## config.mk

```make
export PLATFORM = ihp-sg13g2
export DESIGN_NAME = snake_body_scanner_flat
export DESIGN_NICKNAME = d
export VERILOG_FILES = /design/src/rtl/snake_pkg.sv /design/src/rtl/snake_body_scanner_if.sv /design/src/rtl/snake_hit_compare.sv /design/src/rtl/snake_body_scanner.sv /design/src/flat_wrapper.sv
export SDC_FILE = /design/constraint.sdc
export NUM_CORES = 1
export LEC_CHECK = 0
export ABC_AREA = 1
export BUFFER_PORTS_ARGS = -buffer_cell sg13g2_buf_2
export CAP_MARGIN = 20
export CORE_ASPECT_RATIO = 0.75
export CORE_MARGIN = 20
export CORE_UTILIZATION = 42
export DETAILED_ROUTE_END_ITERATION = 8
export PLACE_DENSITY_LB_ADDON = 0.2
export SLEW_MARGIN = 20
export SYNTH_ARGS = -nofsm -noshare
export SYNTH_HDL_FRONTEND = slang
export SYNTH_SLANG_ARGS = --single-unit
```

## constraint.sdc

```tcl
create_clock -name clock_25 -period 2 [get_ports clock_25]
set_input_delay 0 -clock clock_25 [delete_from_list [all_inputs] [get_ports clock_25]]
set_output_delay 0 -clock clock_25 [all_outputs]
set_load 0.1 [all_outputs]
```

## src/rtl/snake_pkg.sv

```systemverilog
// Shared constants, segment payload type and FSM encoding for the snake body scanner.
package snake_pkg;

    localparam int unsigned COORD_BIT        = 7;
    localparam int unsigned SNAKE_LENGTH_BIT = 6;
    localparam int unsigned MAX_SEGMENTS     = 15;
    localparam int unsigned LEN_BIT          = 4;

    localparam int unsigned RESET_LEN    = 3;
    localparam int unsigned RESET_HEAD_X = 10;
    localparam int unsigned RESET_HEAD_Y = 7;

    typedef struct packed {
        logic [COORD_BIT-1:0] x;
        logic [COORD_BIT-1:0] y;
    } seg_t;

    typedef enum logic [1:0] {
        ST_IDLE   = 2'd0,
        ST_SCAN   = 2'd1,
        ST_COMMIT = 2'd2
    } state_t;

    // Reset snake lies horizontally, head at (10,7), body trailing towards -x.
    function automatic seg_t reset_seg(input int unsigned idx);
        seg_t s;
        s = '0;
        if (idx < RESET_LEN) begin
            s.x = COORD_BIT'(RESET_HEAD_X - idx);
            s.y = COORD_BIT'(RESET_HEAD_Y);
        end
        return s;
    endfunction

endpackage

```

## src/rtl/snake_body_scanner_if.sv

```systemverilog
// Game FSM / graphic stage side signals of the snake body scanner.
// master: drives move/scan requests and semaforo; slave: the scanner.
interface snake_body_scanner_if;
    import snake_pkg::*;

    logic                        move_req;
    logic                        grow;
    logic [COORD_BIT-1:0]        head_x;
    logic [COORD_BIT-1:0]        head_y;
    logic                        semaforo;
    logic                        scan_start;

    logic                        move_ack;
    logic                        self_hit;
    logic [COORD_BIT-1:0]        snake_head_x;
    logic [COORD_BIT-1:0]        snake_head_y;
    logic [COORD_BIT-1:0]        snake_body_x;
    logic [COORD_BIT-1:0]        snake_body_y;
    logic [SNAKE_LENGTH_BIT-1:0] body_count;
    logic [LEN_BIT-1:0]          snake_length;
    logic                        scan_busy;
    logic                        scan_done;

    modport master (
        output move_req, grow, head_x, head_y, semaforo, scan_start,
        input  move_ack, self_hit, snake_head_x, snake_head_y, snake_body_x,
               snake_body_y, body_count, snake_length, scan_busy, scan_done
    );

    modport slave (
        input  move_req, grow, head_x, head_y, semaforo, scan_start,
        output move_ack, self_hit, snake_head_x, snake_head_y, snake_body_x,
               snake_body_y, body_count, snake_length, scan_busy, scan_done
    );

endinterface

```

## src/rtl/snake_hit_compare.sv

```systemverilog
// Combinational comparator of a candidate head against the segments it may collide with.
// i_segs: segment array, i_len: current length, i_grow: effective grow,
// i_x/i_y: candidate head, o_self_hit_next_c: collision flag.
module snake_hit_compare
    import snake_pkg::*;
(
    input  seg_t [MAX_SEGMENTS-1:0] i_segs,
    input  logic [LEN_BIT-1:0]      i_len,
    input  logic                    i_grow,
    input  logic [COORD_BIT-1:0]    i_x,
    input  logic [COORD_BIT-1:0]    i_y,
    output logic                    o_self_hit_next_c
);

    logic [LEN_BIT-1:0] w_span;

    // The tail vacates on a plain move, so it only counts when growing.
    always_comb begin
        w_span            = i_grow ? i_len : i_len - 1'b1;
        o_self_hit_next_c = 1'b0;
        for (int i = 0; i < MAX_SEGMENTS; i++) begin
            if ((LEN_BIT'(i) < w_span) && (i_segs[i].x == i_x) && (i_segs[i].y == i_y)) begin
                o_self_hit_next_c = 1'b1;
            end
        end
    end

endmodule

```

## src/rtl/snake_body_scanner.sv

```systemverilog
// Holds the snake segment array, commits move/grow updates inside the semaforo
// window and streams body segments one per clock to the graphic stage.
// clock_25: pixel clock, reset: synchronous active-high, bus: request/stream signals.
module snake_body_scanner
    import snake_pkg::*;
(
    input  logic                 clock_25,
    input  logic                 reset,
    snake_body_scanner_if.slave  bus
);

    state_t                  r_state, w_state_next;
    seg_t [MAX_SEGMENTS-1:0] r_seg;
    logic [LEN_BIT-1:0]      r_len, r_idx, w_idx_next, w_last;
    logic                    r_pend_move, r_pend_grow, r_pend_scan;
    logic [COORD_BIT-1:0]    r_pend_x, r_pend_y, r_body_x, r_body_y;
    logic                    r_scan_busy, r_scan_done, r_move_ack, r_self_hit;
    logic                    w_commit, w_beat, w_scan_pend_set, w_scan_pend_clr;
    logic                    w_grow_eff, w_hit_next;

    assign w_last     = r_len - 1'b1;
    assign w_grow_eff = r_pend_grow && (r_len < LEN_BIT'(MAX_SEGMENTS));

    snake_hit_compare u_hit (
        .i_segs            (r_seg),
        .i_len             (r_len),
        .i_grow            (w_grow_eff),
        .i_x               (r_pend_x),
        .i_y               (r_pend_y),
        .o_self_hit_next_c (w_hit_next)
    );

    // Next state; an incoming move_req counts as pending so it beats a same-cycle scan_start.
    always_comb begin
        w_state_next    = r_state;
        w_commit        = 1'b0;
        w_beat          = 1'b0;
        w_idx_next      = r_idx;
        w_scan_pend_set = 1'b0;
        w_scan_pend_clr = 1'b0;
        case (r_state)
            ST_IDLE: begin
                if ((r_pend_move || bus.move_req) && bus.semaforo) begin
                    w_state_next    = ST_COMMIT;
                    w_scan_pend_set = bus.scan_start;
                end else if (bus.scan_start || r_pend_scan) begin
                    w_state_next    = ST_SCAN;
                    w_beat          = 1'b1;
                    w_idx_next      = LEN_BIT'(1);
                    w_scan_pend_clr = 1'b1;
                end
            end
            ST_SCAN: begin
                if (r_idx == w_last) begin
                    w_state_next = ST_IDLE;
                    w_idx_next   = '0;
                end else begin
                    w_beat     = 1'b1;
                    w_idx_next = r_idx + 1'b1;
                end
            end
            ST_COMMIT: begin
                w_commit        = 1'b1;
                w_state_next    = ST_IDLE;
                w_scan_pend_set = bus.scan_start;
            end
            default: begin
                w_state_next = ST_IDLE;
                w_idx_next   = '0;
            end
        endcase
    end

    always_ff @(posedge clock_25) begin
        if (reset) begin
            r_state     <= ST_IDLE;
            r_len       <= LEN_BIT'(RESET_LEN);
            r_idx       <= '0;
            r_pend_move <= 1'b0;
            r_pend_grow <= 1'b0;
            r_pend_scan <= 1'b0;
            r_pend_x    <= '0;
            r_pend_y    <= '0;
            r_body_x    <= '0;
            r_body_y    <= '0;
            r_scan_busy <= 1'b0;
            r_scan_done <= 1'b0;
            r_move_ack  <= 1'b0;
            r_self_hit  <= 1'b0;
            for (int i = 0; i < MAX_SEGMENTS; i++) begin
                r_seg[i] <= reset_seg(32'(i));
            end
        end else begin
            r_state     <= w_state_next;
            r_idx       <= w_idx_next;
            r_scan_busy <= w_beat;
            r_scan_done <= w_beat && (w_idx_next == w_last);
            r_move_ack  <= w_commit;
            if (w_beat) begin
                r_body_x <= r_seg[w_idx_next].x;
                r_body_y <= r_seg[w_idx_next].y;
            end
            // A move_req in the commit cycle becomes the next pending move.
            if (bus.move_req) begin
                r_pend_move <= 1'b1;
                r_pend_x    <= bus.head_x;
                r_pend_y    <= bus.head_y;
                r_pend_grow <= bus.grow;
            end else if (w_commit) begin
                r_pend_move <= 1'b0;
            end
            if (w_scan_pend_set) begin
                r_pend_scan <= 1'b1;
            end else if (w_scan_pend_clr) begin
                r_pend_scan <= 1'b0;
            end
            if (w_commit) begin
                for (int i = 1; i < MAX_SEGMENTS; i++) begin
                    r_seg[i] <= r_seg[i-1];
                end
                r_seg[0]   <= '{x: r_pend_x, y: r_pend_y};
                r_self_hit <= w_hit_next;
                if (w_grow_eff) begin
                    r_len <= r_len + 1'b1;
                end
            end
        end
    end

    assign bus.move_ack     = r_move_ack;
    assign bus.self_hit     = r_self_hit;
    assign bus.snake_head_x = r_seg[0].x;
    assign bus.snake_head_y = r_seg[0].y;
    assign bus.snake_body_x = r_body_x;
    assign bus.snake_body_y = r_body_y;
    assign bus.body_count   = SNAKE_LENGTH_BIT'(r_idx);
    assign bus.snake_length = r_len;
    assign bus.scan_busy    = r_scan_busy;
    assign bus.scan_done    = r_scan_done;

endmodule

```

## src/flat_wrapper.sv

```systemverilog
// flat-port wrapper written by rule: the top's interface ports become plain ports
module snake_body_scanner_flat import snake_pkg::*;
  (clock_25, reset, bus_move_req, bus_grow, bus_head_x, bus_head_y, bus_semaforo, bus_scan_start, bus_move_ack, bus_self_hit, bus_snake_head_x, bus_snake_head_y, bus_snake_body_x, bus_snake_body_y, bus_body_count, bus_snake_length, bus_scan_busy, bus_scan_done);
  snake_body_scanner_if bus_i ();
  input  logic clock_25;
  input  logic reset;
  input wire logic [$bits(bus_i.move_req)-1:0] bus_move_req;
  input wire logic [$bits(bus_i.grow)-1:0] bus_grow;
  input wire logic [$bits(bus_i.head_x)-1:0] bus_head_x;
  input wire logic [$bits(bus_i.head_y)-1:0] bus_head_y;
  input wire logic [$bits(bus_i.semaforo)-1:0] bus_semaforo;
  input wire logic [$bits(bus_i.scan_start)-1:0] bus_scan_start;
  output wire logic [$bits(bus_i.move_ack)-1:0] bus_move_ack;
  output wire logic [$bits(bus_i.self_hit)-1:0] bus_self_hit;
  output wire logic [$bits(bus_i.snake_head_x)-1:0] bus_snake_head_x;
  output wire logic [$bits(bus_i.snake_head_y)-1:0] bus_snake_head_y;
  output wire logic [$bits(bus_i.snake_body_x)-1:0] bus_snake_body_x;
  output wire logic [$bits(bus_i.snake_body_y)-1:0] bus_snake_body_y;
  output wire logic [$bits(bus_i.body_count)-1:0] bus_body_count;
  output wire logic [$bits(bus_i.snake_length)-1:0] bus_snake_length;
  output wire logic [$bits(bus_i.scan_busy)-1:0] bus_scan_busy;
  output wire logic [$bits(bus_i.scan_done)-1:0] bus_scan_done;
  assign bus_i.move_req = bus_move_req;
  assign bus_i.grow = bus_grow;
  assign bus_i.head_x = bus_head_x;
  assign bus_i.head_y = bus_head_y;
  assign bus_i.semaforo = bus_semaforo;
  assign bus_i.scan_start = bus_scan_start;
  assign bus_move_ack = bus_i.move_ack;
  assign bus_self_hit = bus_i.self_hit;
  assign bus_snake_head_x = bus_i.snake_head_x;
  assign bus_snake_head_y = bus_i.snake_head_y;
  assign bus_snake_body_x = bus_i.snake_body_x;
  assign bus_snake_body_y = bus_i.snake_body_y;
  assign bus_body_count = bus_i.body_count;
  assign bus_snake_length = bus_i.snake_length;
  assign bus_scan_busy = bus_i.scan_busy;
  assign bus_scan_done = bus_i.scan_done;
  snake_body_scanner u_core (.clock_25(clock_25), .reset(reset), .bus(bus_i));
endmodule
```

Word-level counts from Yosys, hierarchy flattened
Cells that the tools add are included.

word-level totals
  input port bits = 20
  logic and storage cells = 178
  output and inout port bits = 42
  flip-flop bits (word level) = 255

cells by class
  muxes and demuxes = 38
  magnitude comparators = 17
  $add $sub $neg = 3
  reductions and logical operators = 40
  equal/unequal tests = 36

operators by type and width
  cell                                                                   count
  7-bit == test                                                          30
  14-bit binary-select mux with 4-bit select                             1
  1-bit logical AND                                                      33
  4-bit < comparator (first input constant)                              7
  1-bit 2-to-1 mux                                                       25
  3-bit by 4-bit < comparator with 1-bit output (first input constant)   4
  4-bit 2-to-1 mux                                                       4
  14-bit 2-to-1 mux                                                      1
  4-bit one-hot mux with 3 select lines                                  1
  4-bit by 1-bit adder with 4-bit output (second input constant)         2
  4-bit == test                                                          2
  1-bit by 4-bit < comparator with 1-bit output (first input constant)   2
  2-bit by 4-bit < comparator with 1-bit output (first input constant)   2
  2-bit 2-to-1 mux                                                       3
  4-bit by 5-bit < comparator with 1-bit output (second input constant)  1
  4-bit < comparator (second input constant)                             1
  1-bit one-hot mux with 2 select lines                                  2
  2-bit one-hot mux with 2 select lines                                  1
  2-bit AND reduction                                                    2
  2-bit nonzero test                                                     2
  4-bit by 1-bit subtractor with 4-bit output (second input constant)    1
  3-bit by 1-bit != test with 1-bit output (second input constant)       1
  2-bit by 1-bit == test with 1-bit output (second input constant)       1
  2-bit == test (second input constant)                                  1
  3 further kinds                                                        4

Longest topological paths before layout
Gate-level depths: netlist of run 1.

  depth in word-level cells = 21
  gate-level depth with buffers = 21
  mapped depth without buffers = 18

By module
Synthesis of run 1 repeated with hierarchy kept, for this count alone.

second synthesis, totals
  cell total of the unflattened synthesis = 2273
  area total of the unflattened synthesis = 30777.2 um^2

by module, submodules not included
  module              area an instance (um^2)  times used  cells an instance
  snake_body_scanner  24889.9                  1           1690
  snake_hit_compare   5887.4                   1           583

Worst setup path after synthesis of run 1
OpenSTA, ideal clock, no wires.

  path kind = register -> register
  start point = reg u_core.r_len[0] (netlist: u_core.bus.snake_length[0])
  end point = reg u_core.r_body_y[6] (netlist: u_core.bus.snake_body_y[6])
  clock period less this slack = 1981 ps
  path slack = 19 ps
  path buffers = 5
  cell stages (with the launch flop) = 20
  data arrival time = 1863 ps
  cell sequence = dfrbpq_1 buf_16 xnor2_1 nand2_2 nand2_2 nand2_2 nor2_2 nand2_2 nand3_1 buf_2 nand2_2 buf_8 buf_16 buf_16 o21ai_1 nand2_2 nor2_2 nor2_2 nor2_2 nor2b_2

on the way
  longest elaborated chain between the ends = 6

RTL lines
  element                                        RTL line                   source
  start, declared                                snake_body_scanner.sv:14   logic [LEN_BIT-1:0] r_len, r_idx, w_idx_next, w_last;
  start signal, assigned                         snake_body_scanner.sv:77   r_len <= LEN_BIT'(RESET_LEN);
  start signal, assigned                         snake_body_scanner.sv:124  r_len <= r_len + 1'b1;
  4-bit by 1-bit subtractor with 4-bit output *  snake_body_scanner.sv:21   assign w_last = r_len - 1'b1;
  4-bit == test *                                snake_body_scanner.sv:54   if (r_idx == w_last) begin
  4-bit 2-to-1 mux                               snake_body_scanner.sv:54
  4-bit one-hot mux with 3 select lines          snake_body_scanner.sv:41   case (r_state)
  14-bit binary-select mux with 4-bit select     snake_body_scanner.sv:101  r_body_y <= r_seg[w_idx_next].y;
  14-bit 2-to-1 mux                              -
  end signal, assigned                           snake_body_scanner.sv:101
  end, declared                                  snake_body_scanner.sv:16   logic [COORD_BIT-1:0] r_pend_x, r_pend_y, r_body_x, r_body_y;

Mark *: on every way between the ends. The rest lies on a longest branch, timed or not. The select of a mux whose other input is x is not followed.
A chain may end at the register's enable or synchronous reset.

Worst setup path in the final report of run 1
  start point = reg u_core.r_len[1] (netlist: u_core.bus.snake_length[1])
  end point = reg u_core.r_body_x[1] (netlist: u_core.bus.snake_body_x[1])

on the way
  longest elaborated chain between the ends = 6

RTL lines
  element                                        RTL line                   source
  4-bit by 1-bit subtractor with 4-bit output *  snake_body_scanner.sv:21
  4-bit == test *                                snake_body_scanner.sv:54
  4-bit 2-to-1 mux                               snake_body_scanner.sv:54
  4-bit one-hot mux with 3 select lines          snake_body_scanner.sv:41
  14-bit binary-select mux with 4-bit select     snake_body_scanner.sv:100  r_body_x <= r_seg[w_idx_next].x;
  14-bit 2-to-1 mux (implied by the code)        snake_body_scanner.sv:100
  end signal, assigned                           snake_body_scanner.sv:100
  end, declared                                  snake_body_scanner.sv:16

Marked as above.

==> results.tsv, run 1 <==
metric	value	unit
total CTS buffers	41	
Root Buffer	buf_16	
Max Clock Skew	0.0114	ns
Hold Path Depth	3	
CP startpoint kind	register	
Post-Syn Area	29700	um2
Cell Chain, Critical Path	nor2_2 > nand2_2 > nand2_1 > nand2_2 > xnor2_1 > nand2_2 > nand3_1 > nand2_2 > buf_8 > buf_8 > buf_1 > nand2_1 > nand3_1 > nand3_1 > buf_2 > nand2_1 > nand2_2 > nor2_2 > nor2b_2	
Logic pwr share	0.192	
Synth cell types	32	
proportion of layout cells with a drive suffix above 1	0.140	
Syn Area/Cell	14.1	um2
CP max stage delay	0.21	ns
Skew-Pair Late Insertion Delay	0.27	ns
PortBufs	59	
die footprint	93800	um2
CTS tree	built	
Placement Cell Area	32500	um2
total power	15.2	mW
Relative slew margins	0.824	
final net count	2614	
Synth-to-Final Area Change	17.2	%
clk sinks	255	
initial antenna violation count	0	
Die X	347	um
diodes inserted	0	
post-route clock period utilization	0.967	
commonest non-fill, non-tap cells in the layout	a21oi_1 (274), o21ai_1 (257), tiehi (255)	
R2R depth	19	
Synth top area share	0.421	
gr usage total	0.125	
wire length per cell	35.5	um
setup tns final	0	ns
fin util	0.500	
vias per cell	6.31	
largest net degree at the start of global routing	9	
clk buf depth	3	
Setup-failing EPs final	0	
Least-Margin Pin Slew	0.441	ns
dpl ws	0.0351	ns
Yosys warning total	1	
Synth area leaders	dfrbpq_1 (42%), a21oi_1 (8.4%), o21ai_1 (7.9%)	
post-synth top area cell	dfrbpq_1	
DRT antenna net count	0	
initial cell density of the core	0.427	
TAP cells	0	
sequential share of the synthesized area	0.421	
RSZ-0062 raised after global routing	yes	
Detail Placement HPWL	74500	um
Clock Pin Slew Worst Setup and Hold Paths	0.03	ns
Synth Register Bits	255	
endpoints failing hold	0	
WP buf/inv	4	
Cells after Synth	2099	
most frequent CP cell	nand2_2	
WP depth	19	
Required @ worst endpoint	2.15	ns
CP Capture Type	register	
crit path max fanout	8	
Routability Congestion	0.588	
first-pass GRT wire length	131000	um
pwr dens	437	nW/um2
Top Family by Delay on Critical Path	simple AND/OR/NAND/NOR gates	
fin area	34800	um2
core area	69600	um2
Initial DRC Count	1061	
DRC Markers	0	
max_cap viols	0	
Sw Share	0.254	
via count	16372	
commonest non-fill, non-tap cell in the layout	a21oi_1	
post-layout min period	1.93	ns
CP Class	register to register	
Leakage	2340	nW
drt total wl	92100	um
I/O pin count	62	
Slowest-stage cell, CP	dfrbpq_2	
sequential share of power	0.502	
layout filler cell count	4188	
Layout Cells excl Fill	2593	
max-fanout violation count	0	
Worst IR Drop VDD	0.0168	V
fin. max-slew vios	0	
Pre-antenna DRT Iters	5	
FP Rows	60	
Int Pwr	11.3	mW
status	finished, final reports clean	
hold crit path type	input port to register	
P_sw	3.87	mW
Clk pwr share	0.306	
vias in the first global route	16435	
hold_ws	0.0543	ns
H-tree levels	3	
die height	270	um
prevailing post-synth register cell	dfrbpq_1	
placed cells	2524	
Critical Path AT	2.09	ns
Final WS setup	0.0653	ns
GRT overflow	0	
fmax	517	MHz
-- synthesized netlist by cell type (42+ instances only) --
cell type,count
a21oi_1,274
o21ai_1,257
dfrbpq_1,255
inv_1,242
nand2_1,199
nand3_1,186
buf_1,145
a22oi_1,101
nor2_2,57
xnor2_1,47
xor2_1,42
-- what timing repair did --
action	4_1_cts	5_1_grt
gates resized for setup	0	17
endpoints found under the hold margin	18	0
hold buffers	19	0
endpoints found under the setup margin	0	16
setup buffers	0	8
-- power groups by stage --
| stage | Combinational [mW] | Sequential, mW | Clock [mW] |
|---|---|---|---|
| 5_1_grt | 3.11 | 7.64 | 4.81 |
| 2_1_floorplan | 1.83 | 7.72 | 0 |
| 6_report | 2.92 | 7.62 | 4.65 |
| 3_3_place_gp | 2.75 | 7.66 | 0 |
| 4_1_cts | 2.80 | 7.61 | 4.63 |
| 3_5_place_dp | 2.76 | 7.66 | 0 |
-- worst register-to-register path, stage by stage (launching register included) --
cell	delay, ns
dfrbpq_2	0.21
nor2_2	0.12
nand2_2	0.09
nand2_1	0.06
nand2_2	0.06
xnor2_1	0.10
nand2_2	0.07
nand3_1	0.20
nand2_2	0.09
buf_8	0.10
buf_8	0.08
buf_1	0.07
nand2_1	0.06
nand3_1	0.05
nand3_1	0.09
buf_2	0.11
nand2_1	0.05
nand2_2	0.05
nor2_2	0.12
nor2b_2	0.05
-- path summary, 6_finish.rpt --
| check | startpoint | endpoint | slack, ns |
|---|---|---|---|
| worst max-delay path | u_core.bus.snake_length[1] | u_core.bus.snake_body_x[1] | 0.07 |
| worst min-delay path | reset | u_core.r_seg[14] | 0.05 |
| worst min register to register | u_core.r_seg[105] | u_core.r_seg[105] | 0.33 |
| worst max register to register | u_core.bus.snake_length[1] | u_core.bus.snake_body_x[1] | 0.07 |
-- cell families after synthesis --
logic type             share of synthesized area
AND/OR/NAND/NOR                            0.196
buffers and inverters                      0.128
flip-flops                                 0.421
AO/OA/AOI/OAI                              0.211
XOR/XNOR                                  0.0435
other                                   0.000489
-- routing by layer --
layer	GRT usage	wire length, um
Metal4	0.00250	4090
Metal2	0.235	35600
Metal5	0.00371	1160
Metal3	0.254	51300
-- flip-flops by register name, indices dropped and copies added (netlist names), 7 cells and up --
signal / count
u_core.bus.snake_head_x: 7
u_core.bus.snake_head_y: 7
u_core.r_seg: 196
u_core.bus.snake_body_y: 7
u_core.bus.snake_body_x: 7
u_core.r_pend_x: 7
u_core.r_pend_y: 7
-- final cells by class --
class                   instances  area (um2)  area share
flip-flops and latches        255       12500       0.359
repair buffers                401        3790       0.109
clock inverters                 1        5.44    0.000156
clock buffers                  41        1860      0.0535
inverters                     247        1370      0.0393
tie cells                     257        1870      0.0536
multi-input cells            1391       13400       0.385
No activity file was read; power rests on OpenSTA's default activity.
==> run 2, diff against run 1 <==
- CAP_MARGIN: 20 -> default
- CORE_UTILIZATION: 42 -> 36
==> results.tsv, run 2 (synthesized netlist as in run 1, its figures left out) <==
metric	value	unit	change
Die X	372	um	was 347 um
Setup-failing EPs final	0		unchanged
Required @ worst endpoint	2.14	ns	was 2.15 ns
hold crit path type	input port to register		unchanged
initial cell density of the core	0.365		was 0.427
initial antenna violation count	0		unchanged
Worst IR Drop VDD	0.00792	V	was 0.0168 V
GRT overflow	0		unchanged
Max Clock Skew	0.00892	ns	was 0.0114 ns
total power	15.2	mW	about the same
status	finished, final reports clean		unchanged
vias per cell	6.23		was 6.31
H-tree levels	3		unchanged
total CTS buffers	41		unchanged
reg2reg end	u_core.bus.self_hit		was u_core.bus.snake_body_x[1]
fmax	523	MHz	was 517 MHz
post-layout min period	1.91	ns	was 1.93 ns
dpl ws	-0.284	ns	was 0.0351 ns
wire length per cell	36.1	um	was 35.5 um
Setup crit start	u_core.r_pend_y[0]		was u_core.bus.snake_length[1]
Critical Path AT	2.05	ns	was 2.09 ns
first-pass GRT wire length	134000	um	was 131000 um
Reg-to-Reg Start	u_core.r_pend_y[0]		was u_core.bus.snake_length[1]
Skew-Pair Late Insertion Delay	0.27	ns	about the same
WL Metal3	52000	um	was 51300 um
Layout Cells excl Fill	2615		was 2593
max_cap viols	0		unchanged
Most flops, register	u_core.r_seg		unchanged
Clock Pin Slew Worst Setup and Hold Paths	0.02	ns	was 0.03 ns
Final WS setup	0.0876	ns	was 0.0653 ns
commonest non-fill, non-tap cell in the layout	a21oi_1		unchanged
diodes inserted	0		unchanged
drt total wl	94400	um	was 92100 um
DRC Markers	0		unchanged
CP endpoint	u_core.bus.self_hit		was u_core.bus.snake_body_x[1]
pwr dens	434	nW/um2	was 437 nW/um2
Pre-antenna DRT Iters	5		unchanged
R2R depth	11		was 19
fin. max-slew vios	0		unchanged
clk buf depth	3		unchanged
DRT antenna net count	0		unchanged
CTS tree	built		unchanged
Routability Congestion	0.553		was 0.588
placed cells	2540		was 2524
max reg flops	196		unchanged
final net count	2636		was 2614
endpoints failing hold	0		unchanged
gr usage total	0.113		was 0.125
CP startpoint kind	register		unchanged
Least-Margin Pin Slew	0.445	ns	was 0.441 ns
Leakage	3040	nW	was 2340 nW
post-route clock period utilization	0.956		was 0.967
proportion of layout cells with a drive suffix above 1	0.138		was 0.140
Relative slew margins	0.822		was 0.824
largest net degree at the start of global routing	9		unchanged
Metal2 wire length	37100	um	was 35600 um
Root Buffer	buf_16		unchanged
PortBufs	59		unchanged
Metal4 wire length	4310	um	was 4090 um
commonest non-fill, non-tap cells in the layout	a21oi_1 (273), o21ai_1 (257), tiehi (255)		was a21oi_1 (274), o21ai_1 (257), tiehi (255)
I/O pin count	62		unchanged
Synth-to-Final Area Change	17.9	%	was 17.2%
CP Capture Type	register		unchanged
TAP cells	0		unchanged
Initial DRC Count	1008		was 1061
FP Rows	65		was 60
die height	289	um	was 270 um
RSZ-0062 raised after global routing	yes		unchanged
CP Class	register to register		unchanged
crit path max fanout	7		was 8
r2r setup slk	0.09	ns	was 0.07 ns
Detail Placement HPWL	76600	um	was 74500 um
fin util	0.430		was 0.500
via count	16286		was 16372
max-fanout violation count	0		unchanged
setup tns final	0	ns	unchanged
vias in the first global route	16497		was 16435
core area	81400	um2	was 69600 um2
die footprint	107000	um2	was 93800 um2
clk sinks	255		unchanged
## run 2: changes by cell type in the layout (fill, tap and decap cells not counted), moves of 3 or more
cell / previous run / this run
buf_4: 22 / 26
buf_1: 211 / 239
dfrbpq_2: 2 / 5
buf_2: 130 / 118
dfrbpq_1: 253 / 250
## run 2: routing by layer
| metal | track usage | up-vias | share of wire |
|---|---|---|---|
| Metal4 | 0.00258 | 57 | 0.046 |
| Metal5 | 0.00206 | - | 0.012 |
| Metal3 | 0.231 | 634 | 0.55 |
| Metal2 | 0.212 | 7550 | 0.39 |
| Metal1 | - | 8045 | - |
## run 2: area by class of cell
cell class              instances  area, um2
multi-input cells            1391      13400
repair buffers                423       3980
flip-flops and latches        255      12500
fillers                      5180      46400
clock inverters                 1       5.44
inverters                     247       1370
clock buffers                  41       1860
tie cells                     257       1870
## run 2: metrics by stage
stage / hold slack [ns] / cell area, um2
6_report: 0.310 / 35000
5_1_grt: 0.280 / 35000
4_1_cts: 0.260 / 34800
3_5_place_dp: 0.183 / 32500
3_3_place_gp: 0.184 / 32500
2_1_floorplan: 0.0966 / 31500
## run 2: where the power goes
group          total [mW]  switching (mW)  internal, mW
combinational        2.93            1.94         0.992
sequential           7.62           0.273          7.35
clock                4.64            1.65          2.99
## run 2: repair_timing
item	in CTS	in global routing
hold endpoints to repair	21	0
setup buffers	4	9
resized for setup	2	39
cloned	0	0
hold buffers	20	0
setup endpoints to repair	14	16
pin swaps	1	8
## run 2: worst min path at each step
| stage | start | to | slack, ns | depth (start not counted) |
|---|---|---|---|---|
| 6_report | bus_head_x[5] | u_core.r_pend_x[5] | 0.31 | 4 |
| 5_1_grt | bus_head_y[1] | u_core.r_pend_y[1] | 0.28 | 4 |
| 4_1_cts | bus_head_x[5] | u_core.r_pend_x[5] | 0.26 | 4 |
| 3_5_place_dp | bus_semaforo | u_core.r_state[1] | 0.18 | 3 |
| 3_3_place_gp | bus_semaforo | u_core.r_state[1] | 0.18 | 3 |
| 2_1_floorplan | bus_semaforo | u_core.r_state[1] | 0.1 | 2 |
## run 2: critical path, stage by stage (launching register included)
cell      delay (ns)
dfrbpq_1        0.37
inv_1           0.09
buf_1           0.20
a22oi_1         0.21
nand2_1         0.09
nor4_1          0.29
buf_1           0.14
o21ai_1         0.04
nand3_1         0.05
nand2b_1        0.07
nand2_1         0.12
a21oi_1         0.10
